File: src/rtl/alu_exec_controller_pkg.sv
// Shared opcode, ALU selectOp and FSM state definitions for the execute sequencer.
// The ALU beside this block decodes the same selectOp constants.
package alu_exec_controller_pkg;

    localparam logic [2:0] OP_CLR   = 3'd0;
    localparam logic [2:0] OP_PASS  = 3'd1;
    localparam logic [2:0] OP_ADD   = 3'd2;
    localparam logic [2:0] OP_SUB   = 3'd3;
    localparam logic [2:0] OP_MUL   = 3'd4;
    localparam logic [2:0] OP_INC   = 3'd5;
    localparam logic [2:0] OP_STORE = 3'd6;
    localparam logic [2:0] OP_NOP   = 3'd7;

    localparam logic [2:0] ALU_CLR  = 3'd0;
    localparam logic [2:0] ALU_PASS = 3'd1;
    localparam logic [2:0] ALU_ADD  = 3'd2;
    localparam logic [2:0] ALU_SUB  = 3'd3;
    localparam logic [2:0] ALU_MUL  = 3'd4;
    localparam logic [2:0] ALU_INC  = 3'd5;
    localparam logic [2:0] ALU_IDLE = 3'd6;

    typedef enum logic [1:0] {
        ST_IDLE,
        ST_FETCH,
        ST_EXEC,
        ST_WRITE
    } state_t;

    function automatic logic needs_fetch(input logic [2:0] op);
        return (op == OP_PASS) || (op == OP_ADD) || (op == OP_SUB) || (op == OP_MUL);
    endfunction

    // Opcodes that reach EXEC map onto ALU selects; anything else leaves the ALU idle.
    function automatic logic [2:0] alu_sel_for(input logic [2:0] op);
        logic [2:0] sel;
        case (op)
            OP_CLR:  sel = ALU_CLR;
            OP_PASS: sel = ALU_PASS;
            OP_ADD:  sel = ALU_ADD;
            OP_SUB:  sel = ALU_SUB;
            OP_MUL:  sel = ALU_MUL;
            OP_INC:  sel = ALU_INC;
            default: sel = ALU_IDLE;
        endcase
        return sel;
    endfunction

endpackage

File: src/rtl/alu_exec_controller.sv
// Execute sequencer upstream of the ALU: accepts one instruction, fetches an operand
// if required, drives the ALU and latches its result into the accumulator.
module alu_exec_controller
    import alu_exec_controller_pkg::*;
#(
    parameter int WIDTH      = 12,
    parameter int ADDR_WIDTH = 8
) (
    input  logic                  clk,
    input  logic                  rst,
    input  logic                  instr_valid,
    output logic                  instr_ready,
    input  logic [2:0]            instr_op,
    input  logic [ADDR_WIDTH-1:0] instr_addr,
    output logic                  mem_rd_req,
    output logic [ADDR_WIDTH-1:0] mem_addr,
    input  logic                  mem_rd_valid,
    input  logic [WIDTH-1:0]      mem_rd_data,
    output logic                  mem_wr_en,
    output logic [WIDTH-1:0]      mem_wr_data,
    output logic [WIDTH-1:0]      alu_a,
    output logic [WIDTH-1:0]      alu_b,
    output logic [2:0]            alu_sel,
    input  logic [WIDTH-1:0]      alu_result,
    output logic [WIDTH-1:0]      acc_out,
    output logic                  zero_flag,
    output logic                  done
);

    state_t     state;
    logic [2:0] op_q;

    assign instr_ready = (state == ST_IDLE);
    assign alu_a       = acc_out;
    assign mem_wr_data = acc_out;

    // Strobes are pre-set on the transition into their state so every output stays registered.
    always_ff @(posedge clk or posedge rst) begin
        if (rst) begin
            state      <= ST_IDLE;
            op_q       <= OP_NOP;
            mem_addr   <= '0;
            alu_b      <= '0;
            acc_out    <= '0;
            zero_flag  <= 1'b1;
            done       <= 1'b0;
            mem_rd_req <= 1'b0;
            mem_wr_en  <= 1'b0;
            alu_sel    <= ALU_IDLE;
        end else begin
            done      <= 1'b0;
            mem_wr_en <= 1'b0;
            case (state)
                ST_IDLE: begin
                    if (instr_valid) begin
                        op_q     <= instr_op;
                        mem_addr <= instr_addr;
                        if (needs_fetch(instr_op)) begin
                            state      <= ST_FETCH;
                            mem_rd_req <= 1'b1;
                        end else if (instr_op == OP_STORE) begin
                            state     <= ST_WRITE;
                            mem_wr_en <= 1'b1;
                        end else begin
                            state   <= ST_EXEC;
                            alu_sel <= alu_sel_for(instr_op);
                        end
                    end
                end
                ST_FETCH: begin
                    if (mem_rd_valid) begin
                        alu_b      <= mem_rd_data;
                        mem_rd_req <= 1'b0;
                        alu_sel    <= alu_sel_for(op_q);
                        state      <= ST_EXEC;
                    end
                end
                ST_EXEC: begin
                    if (op_q != OP_NOP) begin
                        acc_out   <= alu_result;
                        zero_flag <= (alu_result == '0);
                    end
                    alu_sel <= ALU_IDLE;
                    done    <= 1'b1;
                    state   <= ST_IDLE;
                end
                ST_WRITE: begin
                    done  <= 1'b1;
                    state <= ST_IDLE;
                end
                default: state <= ST_IDLE;
            endcase
        end
    end

endmodule

File: config.mk
export PLATFORM = asap7
export DESIGN_NAME = alu_exec_controller
export DESIGN_NICKNAME = d
export VERILOG_FILES = /design/src/rtl/alu_exec_controller_pkg.sv /design/src/rtl/alu_exec_controller.sv
export SDC_FILE = /design/constraint.sdc
export NUM_CORES = 1
export LEC_CHECK = 0
export ABC_AREA = 1
export BUFFER_PORTS_ARGS = -buffer_cell BUFx2_ASAP7_75t_R
export CORE_MARGIN = 1
export CORE_UTILIZATION = 45
export CORNER = BC
export CTS_CLUSTER_DIAMETER = 25
export DETAILED_ROUTE_END_ITERATION = 7
export PLACE_DENSITY_LB_ADDON = 0.2
export RECOVER_POWER = 25
export SYNTH_ARGS = -nofsm -noshare
export SYNTH_HDL_FRONTEND = slang
export SYNTH_SLANG_ARGS = --single-unit
File: constraint.sdc
# times in ps, capacitances in fF
create_clock -name clk -period 377 [get_ports clk]
set_input_delay 18.85 -clock clk [delete_from_list [all_inputs] [get_ports clk]]
set_output_delay 18.85 -clock clk [all_outputs]
set_load 3 [all_outputs]
Word level (Yosys, flattened, before mapping):

Cells that the tools add are included.

* eq/ne operators: 20
* mux-type cells: 21
* reduce and logical (&&, ||, !) cells: 16

Operators by type and width (number)
* case mux 3 bit (6 select lines): 2
* == test 3 bit, second input constant: 5
* == test 3 x 2 -> 1 bit, second input constant: 4
* zero test 12 bit: 1
* 2-to-1 mux 3 bit: 4
* 2-to-1 mux 1 bit: 9
* case mux 3 bit (3 select lines): 1
* inequality test 2 bit, second input constant: 4
* AND reduction 2 bit: 4
* == test 3 x 1 -> 1 bit, second input constant: 2
* zero test 3 bit: 2
* 2-to-1 mux 2 bit: 3
* case mux 2 bit (3 select lines): 1
* AND reduction 5 bit: 1
* == test 2 bit, second input constant: 2
* AND reduction 4 bit: 1
* logical OR 1 bit: 3
* inequality test 3 bit, second input constant: 1
* nonzero test 3 bit: 1
* == test 2 x 1 -> 1 bit, second input constant: 1
* zero test 2 bit: 1
* inequality test 2 x 1 -> 1 bit, second input constant: 1
* case mux 1 bit (2 select lines): 1
* nonzero test 2 bit: 1
* OR reduction 2 bit: 1

* flip-flop bits (word level): 44
* bits of input ports: 39
* output and inout port bits: 64
* word-level logic and storage cells: 67

Logic depth before layout (Yosys ltp):

Gate-level depths: netlist of the first run.

* word-level depth: 7
* gate-level depth with buffers: 8
* depth with buffers taken out: 6

Least setup slack after synthesis of the first run:

No wires, ideal clock.

* path kind: reg-to-reg
* start point: register state[1]
* end point: register mem_addr[0]
* library setup time: 14.8 ps
* arrival time: 140.8 ps
* data required time: 362.2 ps
* path slack: 221.5 ps
* cell stages (with the launch flop): 7
* path buffers: 2
* clock period less this slack: 155.5 ps
* cell sequence: DFFASRHQNx1 BUFx12f NAND2x2 NOR2x2 BUFx3 NOR2x1 AO21x1

* longest elaborated chain between the ends: 2

Ends and longest elaborated chain
* from (decl): RTL line alu_exec_controller.sv:30 `state_t state;`
* from (signal assigned): RTL line alu_exec_controller.sv:40 `state <= ST_IDLE;`
* from (signal assigned): RTL line alu_exec_controller.sv:59 `state <= ST_FETCH;`
* from (signal assigned): RTL line alu_exec_controller.sv:62 `state <= ST_WRITE;`
* zero test 2 bit: RTL line alu_exec_controller.sv:53 `case (state)`
* AND reduction 2 bit (no source line)
* to (signal assigned): RTL line alu_exec_controller.sv:57 `mem_addr <= instr_addr;`
* to (decl): RTL line alu_exec_controller.sv:16 `output logic [ADDR_WIDTH-1:0] mem_addr,`

No other way between the ends.
A chain may end at the register's enable or synchronous reset.

Final worst setup path of the first run:

* start point: register state[1]
* end point: register acc_out[6]

* longest elaborated chain between the ends: 2

Ends and longest elaborated chain
* == test 2 bit: RTL line alu_exec_controller.sv:53
* AND reduction 2 bit (no source line)
* to (signal assigned): RTL line alu_exec_controller.sv:80 `acc_out <= alu_result;`
* to (decl): RTL line alu_exec_controller.sv:25 `output logic [WIDTH-1:0] acc_out,`

No other way between the ends.

==> impl_metrics.py, run 1 <==
metrics = {
    "run_status": {
        "outcome": "finished, final reports clean",
    },
    "sta": {
        "hold_viol": 0,
        "finalCriticalPeriod_ps": 214,
        "drv_slew": 0,
        "timing.max_slew.rel_slack": 0.505,
        "fmaxAchievable_mhz": 4680,
        "setup_viol": 0,
        "layout_worst_path_cycle_share": 0.567,
        "fin_worst_hold_slack_ps": 2.63,
        "fin_worst_skew_ps": 3.40,
        "setup_repair_after_global_routing_missed_its_margin": "false",
        "timing.setup.tns_ps": 0,
        "slew_at_the_pin_closest_to_its_max_slew_limit_ps": 159,
    },
    "setup_path": {
        "timing.critical_path.buf_inv": 1,
        "setup.worst_path.class": "reg -> reg",
        "timing.reg2reg.worst_path_depth": 5,
        "worstPathCellList": "INVx8, NAND2x2, AO21x2, NOR2x1, AOI21x1",
        "cp.arrival_ps": 239,
        "r2r-end": "acc_out[6]$_DFFE_PP0P_",
        "regToRegStartpoint": "state[1]$_DFFE_PP0P_",
        "timing.critical_path.required_ps": 403,
        "start_kind": "register",
        "critPathMaxFanout": 26,
        "crit_path_max_incr_delay_ps": 80,
        "rrSetupSlack_ps": 163,
        "crit_path_top_delay_cell": "DFFASRHQNx1",
        "cp_top_family": "flip-flops",
        "cp-end-kind": "register",
    },
    "routing": {
        "initialDrtViolationCount": 40,
        "routed_via_density": 5.31,
        "routed-via-count": 2611,
        "route.detailed.wl_per_inst_um": 1.36,
        "detailedRoute.firstPassIterationCount": 3,
        "route.detailed.drc": 0,
        "route.m4.wl_um": 75,
        "m3_length_um": 307,
        "highest-signal-layer": "M5",
        "routed_wirelength_um": 668,
        "route.antenna.remaining_nets": 0,
        "route.layer.m2.wl_um": 247,
    },
    "cells_and_area": {
        "regArea_um2": 16.7,
        "nets": 466,
        "postLayoutCoreUtil": 0.621,
        "area.growth.synth_to_final_pct": 34.4,
        "multi_input_comb_area_um2": 12.2,
        "nFillCells": 436,
        "drive_gt1_frac": 0.411,
        "stdcell_count": 492,
        "num_antenna_cells": 0,
    },
    "power": {
        "leakage_nw": 21.0,
        "vdd.ir_drop.worst_uv": 5250,
        "powerDensity_nw_per_um2": 21600,
    },
    "clock_network": {
        "cts-htree-levels": 2,
        "clock_sinks": 44,
        "cts_made_buffers": 5,
        "clkSlewWorstSetupHoldPaths_ps": 28,
        "cts_root_buffer": "BUFx2",
        "clk_latency_ps": 40,
        "cts_max_path_buffers": 2,
        "cts_tree": "done",
    },
    "floorplanning": {
        "placeableCoreArea_um2": 76.0,
        "boundaryPins": 103,
        "fp.dieH_um": 10.8,
        "floorplan.rows": 32,
        "die_x_um": 10.8,
        "initial_core_util": 0.462,
        "floorplan.die_area_um2": 117,
    },
    "global_routing": {
        "grt_first_pass_wirelength_mm": 1.13,
        "grt_remaining_overflow": 0,
        "pin_count_of_the_biggest_net_entering_global_routing": 27,
        "groute.usage.overall": 0.0716,
        "grt_pass1_vias": 2574,
    },
    "yosys": {
        "ys_seq_elements": 44,
        "ys.flop_type": "DFFASRHQNx1",
        "post_synth_inst_count": 262,
        "synth.yosys.warnings": 1,
        "synthArstFlopShare": 1.00,
        "synth_cell_types": 25,
        "avg_inst_size_synth_um2": 0.134,
        "synth_cell_area_um2": 35.1,
        "synth-seq-area-share": 0.475,
    },
    "placement": {
        "final_weighted_congestion_in_routability_driven_placement": 0.504,
        "placed_cells_incl_taps": 435,
        "dp_hpwl_um": 503,
        "io_buffer_count": 102,
    },
    "worst_hold_path": {
        "worstHoldPathCells": 4,
        "timing.hold.worst_endpoint": "acc_out[2]$_DFFE_PP0P_",
        "worst_hold_path_type": "in -> reg",
        "worstHoldStart": "alu_result[2]",
    },
    "run": {
        "cap_violations": 0,
    },
}
[repair_timing]
item	4_1_cts	5_1_grt
resized for setup	0	0
hold endpoints to repair	37	6
hold buffers	43	6
setup buffers	0	0
[power breakdown]
| group | leakage, nW | switching, W | internal (W) |
|---|---|---|---|
| Clock | 0.457 | 0.0000539 | 0.0000366 |
| Combinational | 15.5 | 0.000352 | 0.000233 |
| Sequential | 5.07 | 0.0000579 | 0.000288 |
| Total | 21.0 | 0.000463 | 0.000557 |
[placed cells by master (no fill, tap or decap)]
| cell type | Yosys | routed |
|---|---|---|
| AND3x1 | 12 | 12 |
| AND4x1 | 2 | 2 |
| AO21x1 | 25 | 25 |
| AO21x2 | 1 | 1 |
| AOI21x1 | 11 | 11 |
| BUFx2 | 29 | 159 |
| BUFx8 | 0 | 1 |
| DFFASRHQNx1 | 44 | 44 |
| INVx1 | 55 | 55 |
| INVx2 | 2 | 2 |
| INVx3 | 1 | 1 |
| INVx8 | 1 | 1 |
| NAND2x1 | 8 | 8 |
| NAND2x2 | 9 | 9 |
| NAND3x1 | 1 | 1 |
| NOR2x1 | 33 | 33 |
| NOR2x2 | 1 | 1 |
| NOR3x1 | 1 | 1 |
| OA21x2 | 1 | 1 |
| OAI21x1 | 13 | 13 |
| OAI22x1 | 3 | 3 |
| TIEHIx1 | 1 | 44 |
[worst max path at each step]
stage,startpoint,to,slack (ps),cells past startpoint
floorplan,state[1]$_DFFE_PP0P_,mem_addr[0]$_DFFE_PP0P_,221,6
global placement,state[1]$_DFFE_PP0P_,acc_out[6]$_DFFE_PP0P_,173,5
global route,state[1]$_DFFE_PP0P_,acc_out[7]$_DFFE_PP0P_,157,5
CTS,state[1]$_DFFE_PP0P_,acc_out[9]$_DFFE_PP0P_,166,5
finish,state[1]$_DFFE_PP0P_,acc_out[6]$_DFFE_PP0P_,163,5
detailed placement,state[1]$_DFFE_PP0P_,acc_out[9]$_DFFE_PP0P_,170,5
[metrics by stage]
step	instance area, µm²	worst slack, ps	power, W
floorplan	37.0	221	0.000841
detailed placement	43.0	170	0.000929
finish	47.2	163	0.00102
CTS	46.8	166	0.00103
global placement	43.0	173	0.000923
global route	47.2	157	0.00106
[kinds of logic (layout without fill, tap and decap cells)]
group,Yosys count,in the layout,synth area share
flops,44,44,0.475
buf+inv,96,219,0.176
other cells,1,44,0.00124
compound gates,54,54,0.160
simple gates,67,67,0.188
[sequential cells by signal, indices dropped and copies added, names as in the netlist]
signal and count:
zero_flag 1, alu_sel 3, alu_b 12, mem_wr_en 1, op_q 3, acc_out 12
mem_rd_req 1, mem_addr 8, state 2, done 1
[worst reg2reg max path, stage by stage, from the launching register on]
cell         delay, ps
DFFASRHQNx1         80
INVx8               10
NAND2x2             10
AO21x2              60
NOR2x1              28
AOI21x1             13
[Yosys cell counts, drive strengths merged (2+ instances only)]
master	n	area [µm²]
AND3	12	1.05
AND4	2	0.204
AO21	26	2.29
AOI21	11	1.28
BUF	37	3.43
DFFASRHQN	44	16.7
INV	59	2.74
NAND2	17	2.01
NOR2	34	3.03
OAI21	13	1.52
OAI22	3	0.437
[per-layer routing]
layer | up-vias | GRT usage
M1 | 1049 | -
M2 | 1356 | 0.149
M3 | 160 | 0.134
M4 | 46 | 0.0405
M5 | 0 | 0.0302
M6 | 0 | 0
M7 | - | 0
[layout make-up]
cell class,instances,share of cell area
flip-flops and latches,44,0.353
multi-input cells,121,0.259
repair buffers,152,0.235
inverters,59,0.0580
tie cells,44,0.0408
well taps,64,0.0395
clock buffers,8,0.0145
No activity file was read; power rests on OpenSTA's default activity.
==> inputs of run 2 (changes only) <==
==> constraint.sdc (replaced) <==
# times in ps, capacitances in fF
create_clock -name clk -period 210 [get_ports clk]
set_input_delay 10.5 -clock clk [delete_from_list [all_inputs] [get_ports clk]]
set_output_delay 10.5 -clock clk [all_outputs]
set_load 3 [all_outputs]
==> run 2 against run 1 <==
  * The flow now finishes with violations (hold timing)
  * Count of clock-buffer cells in the layout is 1 lower
  * Maximum frequency is 9.7% higher
  * Clock skew increased by 0.41 ps
  * Via count up 1.1%
  * Design area rose by 3.2%
  * Wire length rose by 1.8%
  * Non-clock buffer count is 19 higher
  * Sequential share of layout area shrank 1.1 points
  * Global-route usage rose by 0.083 points
  * Sequential cell count unchanged
  * Sequential power is 79% higher
  * Die area unchanged
  * Critical endpoint is now mem_rd_req$_DFFE_PP0P_
  * Largest cell class unchanged
==> impl_metrics.py, run 2 (synthesis gave the netlist of run 1 again) <==
metrics = {
    "routing": {
        "route.detailed.wl_per_inst_um": 1.33,
        "initialDrtViolationCount": 59,
        "routed_wirelength_um": 680,
        "route.antenna.remaining_nets": 0,
        "route.detailed.drc": 0,
        "routed-via-count": 2640,
        "detailedRoute.firstPassIterationCount": 3,
        "routed_via_density": 5.18,
    },
    "global_routing": {
        "groute.usage.overall": 0.0724,
        "grt_first_pass_wirelength_mm": 1.14,
        "grt_pass1_vias": 2592,
        "grt_remaining_overflow": 0,
        "pin_count_of_the_biggest_net_entering_global_routing": 25,
    },
    "cells_and_area": {
        "regArea_um2": 16.7,
        "layout.cells.most_common": "BUFx2",
        "largestRegisters": "acc_out (12), alu_b (12), mem_addr (8)",
        "nets": 485,
        "finalInstanceArea_um2": 48.7,
        "postLayoutCoreUtil": 0.641,
        "nFillCells": 424,
        "num_antenna_cells": 0,
        "layout_common_cells": "173 x BUFx2, 55 x INVx1, 44 x DFFASRHQNx1, 44 x TIEHIx1, 33 x NOR2x1",
        "multi_input_comb_area_um2": 12.2,
        "area.growth.synth_to_final_pct": 38.7,
        "drive_gt1_frac": 0.435,
    },
    "setup_path": {
        "worstPathCellList": "NAND2x2, INVx3, NAND2x2, INVx1, OAI22x1",
        "critical_path_depth_in_cells": 5,
        "crit_path_top_delay_cell": "DFFASRHQNx1",
        "critPathMaxFanout": 14,
        "crit_path_max_incr_delay_ps": 74,
        "cp.arrival_ps": 223,
        "timing.reg2reg.worst_path_depth": 5,
        "crit_path_frequent_cell": "NAND2x2",
        "regToRegStartpoint": "state[1]$_DFFE_PP0P_",
        "r2r-end": "mem_rd_req$_DFFE_PP0P_",
        "rrSetupSlack_ps": 15,
        "cp_top_family": "flip-flops",
        "setup.worst_path.class": "reg -> reg",
        "start_kind": "register",
        "cp-end-kind": "register",
        "timing.critical_path.required_ps": 239,
        "timing.critical_path.buf_inv": 2,
    },
    "sta": {
        "drv_slew": 0,
        "timing.max_slew.rel_slack": 0.715,
        "finalCriticalPeriod_ps": 195,
        "hold_viol": 8,
        "setup_repair_after_global_routing_missed_its_margin": "false",
        "setup_viol": 0,
        "slew_at_the_pin_closest_to_its_max_slew_limit_ps": 91.1,
        "fin_worst_skew_ps": 3.81,
        "fmaxAchievable_mhz": 5140,
        "layout_worst_path_cycle_share": 0.927,
        "timing.setup.tns_ps": 0,
        "fin_worst_hold_slack_ps": -2.63,
    },
    "placement": {
        "dp_hpwl_um": 520,
        "io_buffer_count": 102,
        "final_weighted_congestion_in_routability_driven_placement": 0.506,
        "postPlaceCellArea_um2": 43.5,
    },
    "floorplanning": {
        "die_x_um": 10.8,
        "floorplan.die_area_um2": 117,
        "initial_core_util": 0.462,
        "fp.dieH_um": 10.8,
        "placeableCoreArea_um2": 76.0,
        "boundaryPins": 103,
        "floorplan.rows": 32,
    },
    "power": {
        "vdd.ir_drop.worst_uv": 7960,
        "clock_power_share": 0.092,
        "p_int_w": 0.00102,
        "fin_total_pwr_w": 0.00186,
        "power_frac_comb": 0.576,
        "seqPwrFrac": 0.332,
        "switching_share": 0.449,
        "powerDensity_nw_per_um2": 38200,
        "total_switching_power_w": 0.000836,
        "leakage_nw": 22.2,
    },
    "worst_hold_path": {
        "worst_hold_path_type": "in -> async",
    },
    "run_status": {
        "failing_checks": "hold timing",
        "outcome": "finished, violations left",
    },
    "clock_network": {
        "cts_resized": 0,
        "cts-htree-levels": 2,
        "clkSlewWorstSetupHoldPaths_ps": 28,
        "clock_sinks": 44,
        "clk_latency_ps": 40,
        "cts_max_path_buffers": 2,
        "cts_tree": "done",
        "cts_made_buffers": 5,
        "cts_root_buffer": "BUFx2",
    },
    "run": {
        "cap_violations": 0,
    },
}
run 2: how the worst max path moves through the flow:
stage,start,to,slack [ps]
global placement,state[1]$_DFFE_PP0P_,mem_rd_req$_DFFE_PP0P_,19
global route,state[1]$_DFFE_PP0P_,mem_rd_req$_DFFE_PP0P_,7
finish,state[1]$_DFFE_PP0P_,mem_rd_req$_DFFE_PP0P_,15
floorplan,state[1]$_DFFE_PP0P_,mem_addr[0]$_DFFE_PP0P_,54
detailed placement,state[1]$_DFFE_PP0P_,mem_rd_req$_DFFE_PP0P_,17
CTS,state[1]$_DFFE_PP0P_,mem_rd_req$_DFFE_PP0P_,15
run 2: final cells by class:
class                           count  share of cell area
Clock buffer                        7              0.0147
Inverter                           59              0.0562
Multi-Input combinational cell    121               0.251
Sequential cell                    44               0.342
Tap cell                           64              0.0383
Tie cell                           44              0.0395
Timing Repair Buffer              171               0.258
run 2: per-stage QoR:
| stage | setup WS, ps | std cells |
|---|---|---|
| finish | 15.3 | 510 |
| global route | 7.33 | 510 |
| CTS | 15.4 | 506 |
| detailed placement | 17.4 | 439 |
| global placement | 19.2 | 439 |
| floorplan | 54.5 | 305 |
run 2: timing repair:
item | CTS | global route
setup buffers | 0 | 0
hold buffers | 60 | 4
hold endpoints to repair | 53 | 4
run 2: metal layers:
layer	track usage	vias to the layer above	routed length (µm)
M2	0.158	1349	263
M6	0	0	0
M4	0.0324	49	63
M1	-	1086	-
M3	0.137	156	315
M5	0.0302	0	38
M7	0	-	0
run 2: worst reg2reg max path: stages (launching register included):
cell and delay (ps):
DFFASRHQNx1 74, NAND2x2 36, INVx3 23, NAND2x2 28, INVx1 13, OAI22x1 12
run 2: power groups by stage:
| stage | Combinational, W | Sequential, W | Clock, W |
|---|---|---|---|
| finish | 0.00107 | 0.000618 | 0.000171 |
| CTS | 0.00108 | 0.000618 | 0.000174 |
| detailed placement | 0.00106 | 0.000628 | 0 |
| floorplan | 0.000907 | 0.000603 | 0 |
| global placement | 0.00105 | 0.000627 | 0 |
| global route | 0.00112 | 0.000627 | 0.000181 |
==> inputs of run 3 (changes only) <==
--- a/config.mk
+++ b/config.mk
@@ -7,6 +7,7 @@
 export LEC_CHECK = 0
 export ABC_AREA = 1
 export BUFFER_PORTS_ARGS = -buffer_cell BUFx2_ASAP7_75t_R
+export CORE_ASPECT_RATIO = 0.75
 export CORE_MARGIN = 1
 export CORE_UTILIZATION = 45
 export CORNER = BC
==> constraint.sdc (replaced) <==
# times in ps, capacitances in fF
create_clock -name clk -period 250 [get_ports clk]
set_input_delay 12.5 -clock clk [delete_from_list [all_inputs] [get_ports clk]]
set_output_delay 12.5 -clock clk [all_outputs]
set_load 3 [all_outputs]
==> run 3 against run 2 <==
  * The flow still finishes with violations (hold timing)
  * Design area fell by 2.3%
  * Sequential share of layout area rose by 0.81 points
  * Via count fell by 0.30%
  * Worst setup slack improved by 29 ps
  * Register-to-register slack improved by 29 ps
  * Power fell by 18%
  * Cell count fell by 3.3%
  * Clock power fell by 32%
  * Critical path depth did not move
  * Die area rose by 0.31%
  * Combinational power fell by 17%
  * Critical endpoint unchanged
==> impl_metrics.py, run 3 (synthesis gave the netlist of run 1 again) <==
metrics = {
    "cells_and_area": {
        "drive_gt1_frac": 0.423,
        "area.growth.synth_to_final_pct": 35.5,
        "nFillCells": 444,
        "multi_input_comb_area_um2": 12.2,
        "layout.cells.most_common": "BUFx2",
        "layout_common_cells": "166 x BUFx2, 55 x INVx1, 44 x DFFASRHQNx1, 44 x TIEHIx1, 33 x NOR2x1",
        "regArea_um2": 16.7,
        "nets": 476,
        "num_antenna_cells": 0,
        "largestRegisters": "acc_out (12), alu_b (12), mem_addr (8)",
    },
    "routing": {
        "route.layer.m2.wl_um": 287,
        "route.m4.wl_um": 67,
        "route.detailed.wl_per_inst_um": 1.41,
        "routed_via_density": 5.34,
        "routed-via-count": 2632,
        "route.antenna.remaining_nets": 0,
        "route.detailed.drc": 0,
        "detailedRoute.firstPassIterationCount": 2,
        "m3_length_um": 302,
        "initialDrtViolationCount": 39,
        "routed_wirelength_um": 695,
    },
    "floorplanning": {
        "initial_core_util": 0.458,
        "die_x_um": 12.2,
        "floorplan.die_area_um2": 118,
        "boundaryPins": 103,
        "floorplan.rows": 28,
        "placeableCoreArea_um2": 76.7,
        "fp.dieH_um": 9.65,
    },
    "placement": {
        "post-place-ws_ps": 49.9,
        "final_weighted_congestion_in_routability_driven_placement": 0.520,
        "io_buffer_count": 102,
        "dp_hpwl_um": 530,
    },
    "sta": {
        "layout_worst_path_cycle_share": 0.821,
        "hold_viol": 14,
        "fin_worst_hold_slack_ps": -2.52,
        "fmaxAchievable_mhz": 4870,
        "finalCriticalPeriod_ps": 205,
        "drv_slew": 0,
        "slew_at_the_pin_closest_to_its_max_slew_limit_ps": 108,
        "setup_repair_after_global_routing_missed_its_margin": "false",
        "timing.max_slew.rel_slack": 0.664,
        "timing.setup.tns_ps": 0,
        "fin_worst_skew_ps": 4.21,
        "final.setup.worst_slack_ps": 44.7,
        "setup_viol": 0,
    },
    "setup_path": {
        "critPathMaxFanout": 14,
        "cp.arrival_ps": 231,
        "crit_path_frequent_cell": "NAND2x2",
        "timing.reg2reg.worst_path_depth": 5,
        "r2r-end": "mem_rd_req$_DFFE_PP0P_",
        "regToRegStartpoint": "state[1]$_DFFE_PP0P_",
        "timing.critical_path.buf_inv": 2,
        "rrSetupSlack_ps": 45,
        "crit_path_max_incr_delay_ps": 79,
        "crit_path_top_delay_cell": "DFFASRHQNx1",
        "cp-end-kind": "register",
        "cp_top_family": "flip-flops",
        "start_kind": "register",
        "setup.worst_path.class": "reg -> reg",
        "timing.critical_path.required_ps": 276,
        "worstPathCellList": "NAND2x2, INVx3, NAND2x2, INVx1, OAI22x1",
    },
    "clock_network": {
        "cts_resized": 0,
        "cts_root_buffer": "BUFx2",
        "cts_made_buffers": 5,
        "clock_sinks": 44,
        "clk_latency_ps": 40,
        "cts_tree": "done",
        "cts_max_path_buffers": 2,
        "post-cts-setup-buffer-count": 0,
        "clkSlewWorstSetupHoldPaths_ps": 29,
        "cts-htree-levels": 2,
    },
    "power": {
        "powerDensity_nw_per_um2": 32100,
        "leakage_nw": 21.5,
        "vdd.ir_drop.worst_uv": 9740,
    },
    "run_status": {
        "failing_checks": "hold timing",
        "outcome": "finished, violations left",
    },
    "run": {
        "cap_violations": 0,
    },
    "global_routing": {
        "grt_first_pass_wirelength_mm": 1.14,
        "grt_pass1_vias": 2646,
        "groute.usage.overall": 0.0738,
        "pin_count_of_the_biggest_net_entering_global_routing": 31,
        "grt_remaining_overflow": 0,
    },
    "worst_hold_path": {
        "worst_hold_path_type": "in -> async",
    },
}
run 3: per-stage QoR:
step                      cells  utilization  area (µm²)  hold slack, ps  total power, W
after CTS                   493        0.621        47.7          0.0827         0.00154
after global routing        493        0.620        47.6          -0.147         0.00159
after global placement      428        0.560        43.0            27.1         0.00140
final                       493        0.620        47.6           -2.52         0.00153
after floorplan             305            -        37.0            14.0         0.00127
after detailed placement    428        0.560        43.0            27.4         0.00141
run 3: tightest hold or removal path: stages:
cell and delay, ps:
BUFx2 10, BUFx2 12, INVx1 34
run 3: how the worst max path moves through the flow:
stage | endpoint | from | cells after the start | slack (ps)
floorplan | mem_addr[0]$_DFFE_PP0P_ | state[1]$_DFFE_PP0P_ | 6 | 94
global placement | mem_rd_req$_DFFE_PP0P_ | state[1]$_DFFE_PP0P_ | 5 | 52
detailed placement | mem_rd_req$_DFFE_PP0P_ | state[1]$_DFFE_PP0P_ | 5 | 50
CTS | mem_rd_req$_DFFE_PP0P_ | state[1]$_DFFE_PP0P_ | 5 | 45
global route | mem_rd_req$_DFFE_PP0P_ | state[1]$_DFFE_PP0P_ | 5 | 39
finish | mem_rd_req$_DFFE_PP0P_ | state[1]$_DFFE_PP0P_ | 5 | 45
run 3: metal layers:
| layer | GRT usage | vias up | part of all wire |
|---|---|---|---|
| M7 | 0 | - | 0 |
| M6 | 0 | 0 | 0 |
| M5 | 0.0225 | 0 | 0.053 |
| M4 | 0.0328 | 49 | 0.096 |
| M3 | 0.141 | 154 | 0.43 |
| M2 | 0.165 | 1361 | 0.41 |
| M1 | - | 1068 | - |
run 3: what timing repair did:
action,in CTS,in global routing
hold endpoints to repair,52,0
setup endpoints to repair,0,0
hold buffers,58,0
run 3: power by group:
group	internal, W	switching (W)	leakage (nW)
Clock	0.0000319	0.0000851	0.315
Combinational	0.000357	0.000536	16.1
Sequential	0.000434	0.0000878	5.07
Total	0.000822	0.000709	21.5
run 3: cell type report:
type / instances / share of cell area
sequential: 44 / 0.350
multi-input combinational: 121 / 0.257
timing repair buffer: 162 / 0.250
inverter: 59 / 0.0576
tie: 44 / 0.0404
tap: 56 / 0.0343
clock buffer: 5 / 0.00765
clock inverter: 2 / 0.00306
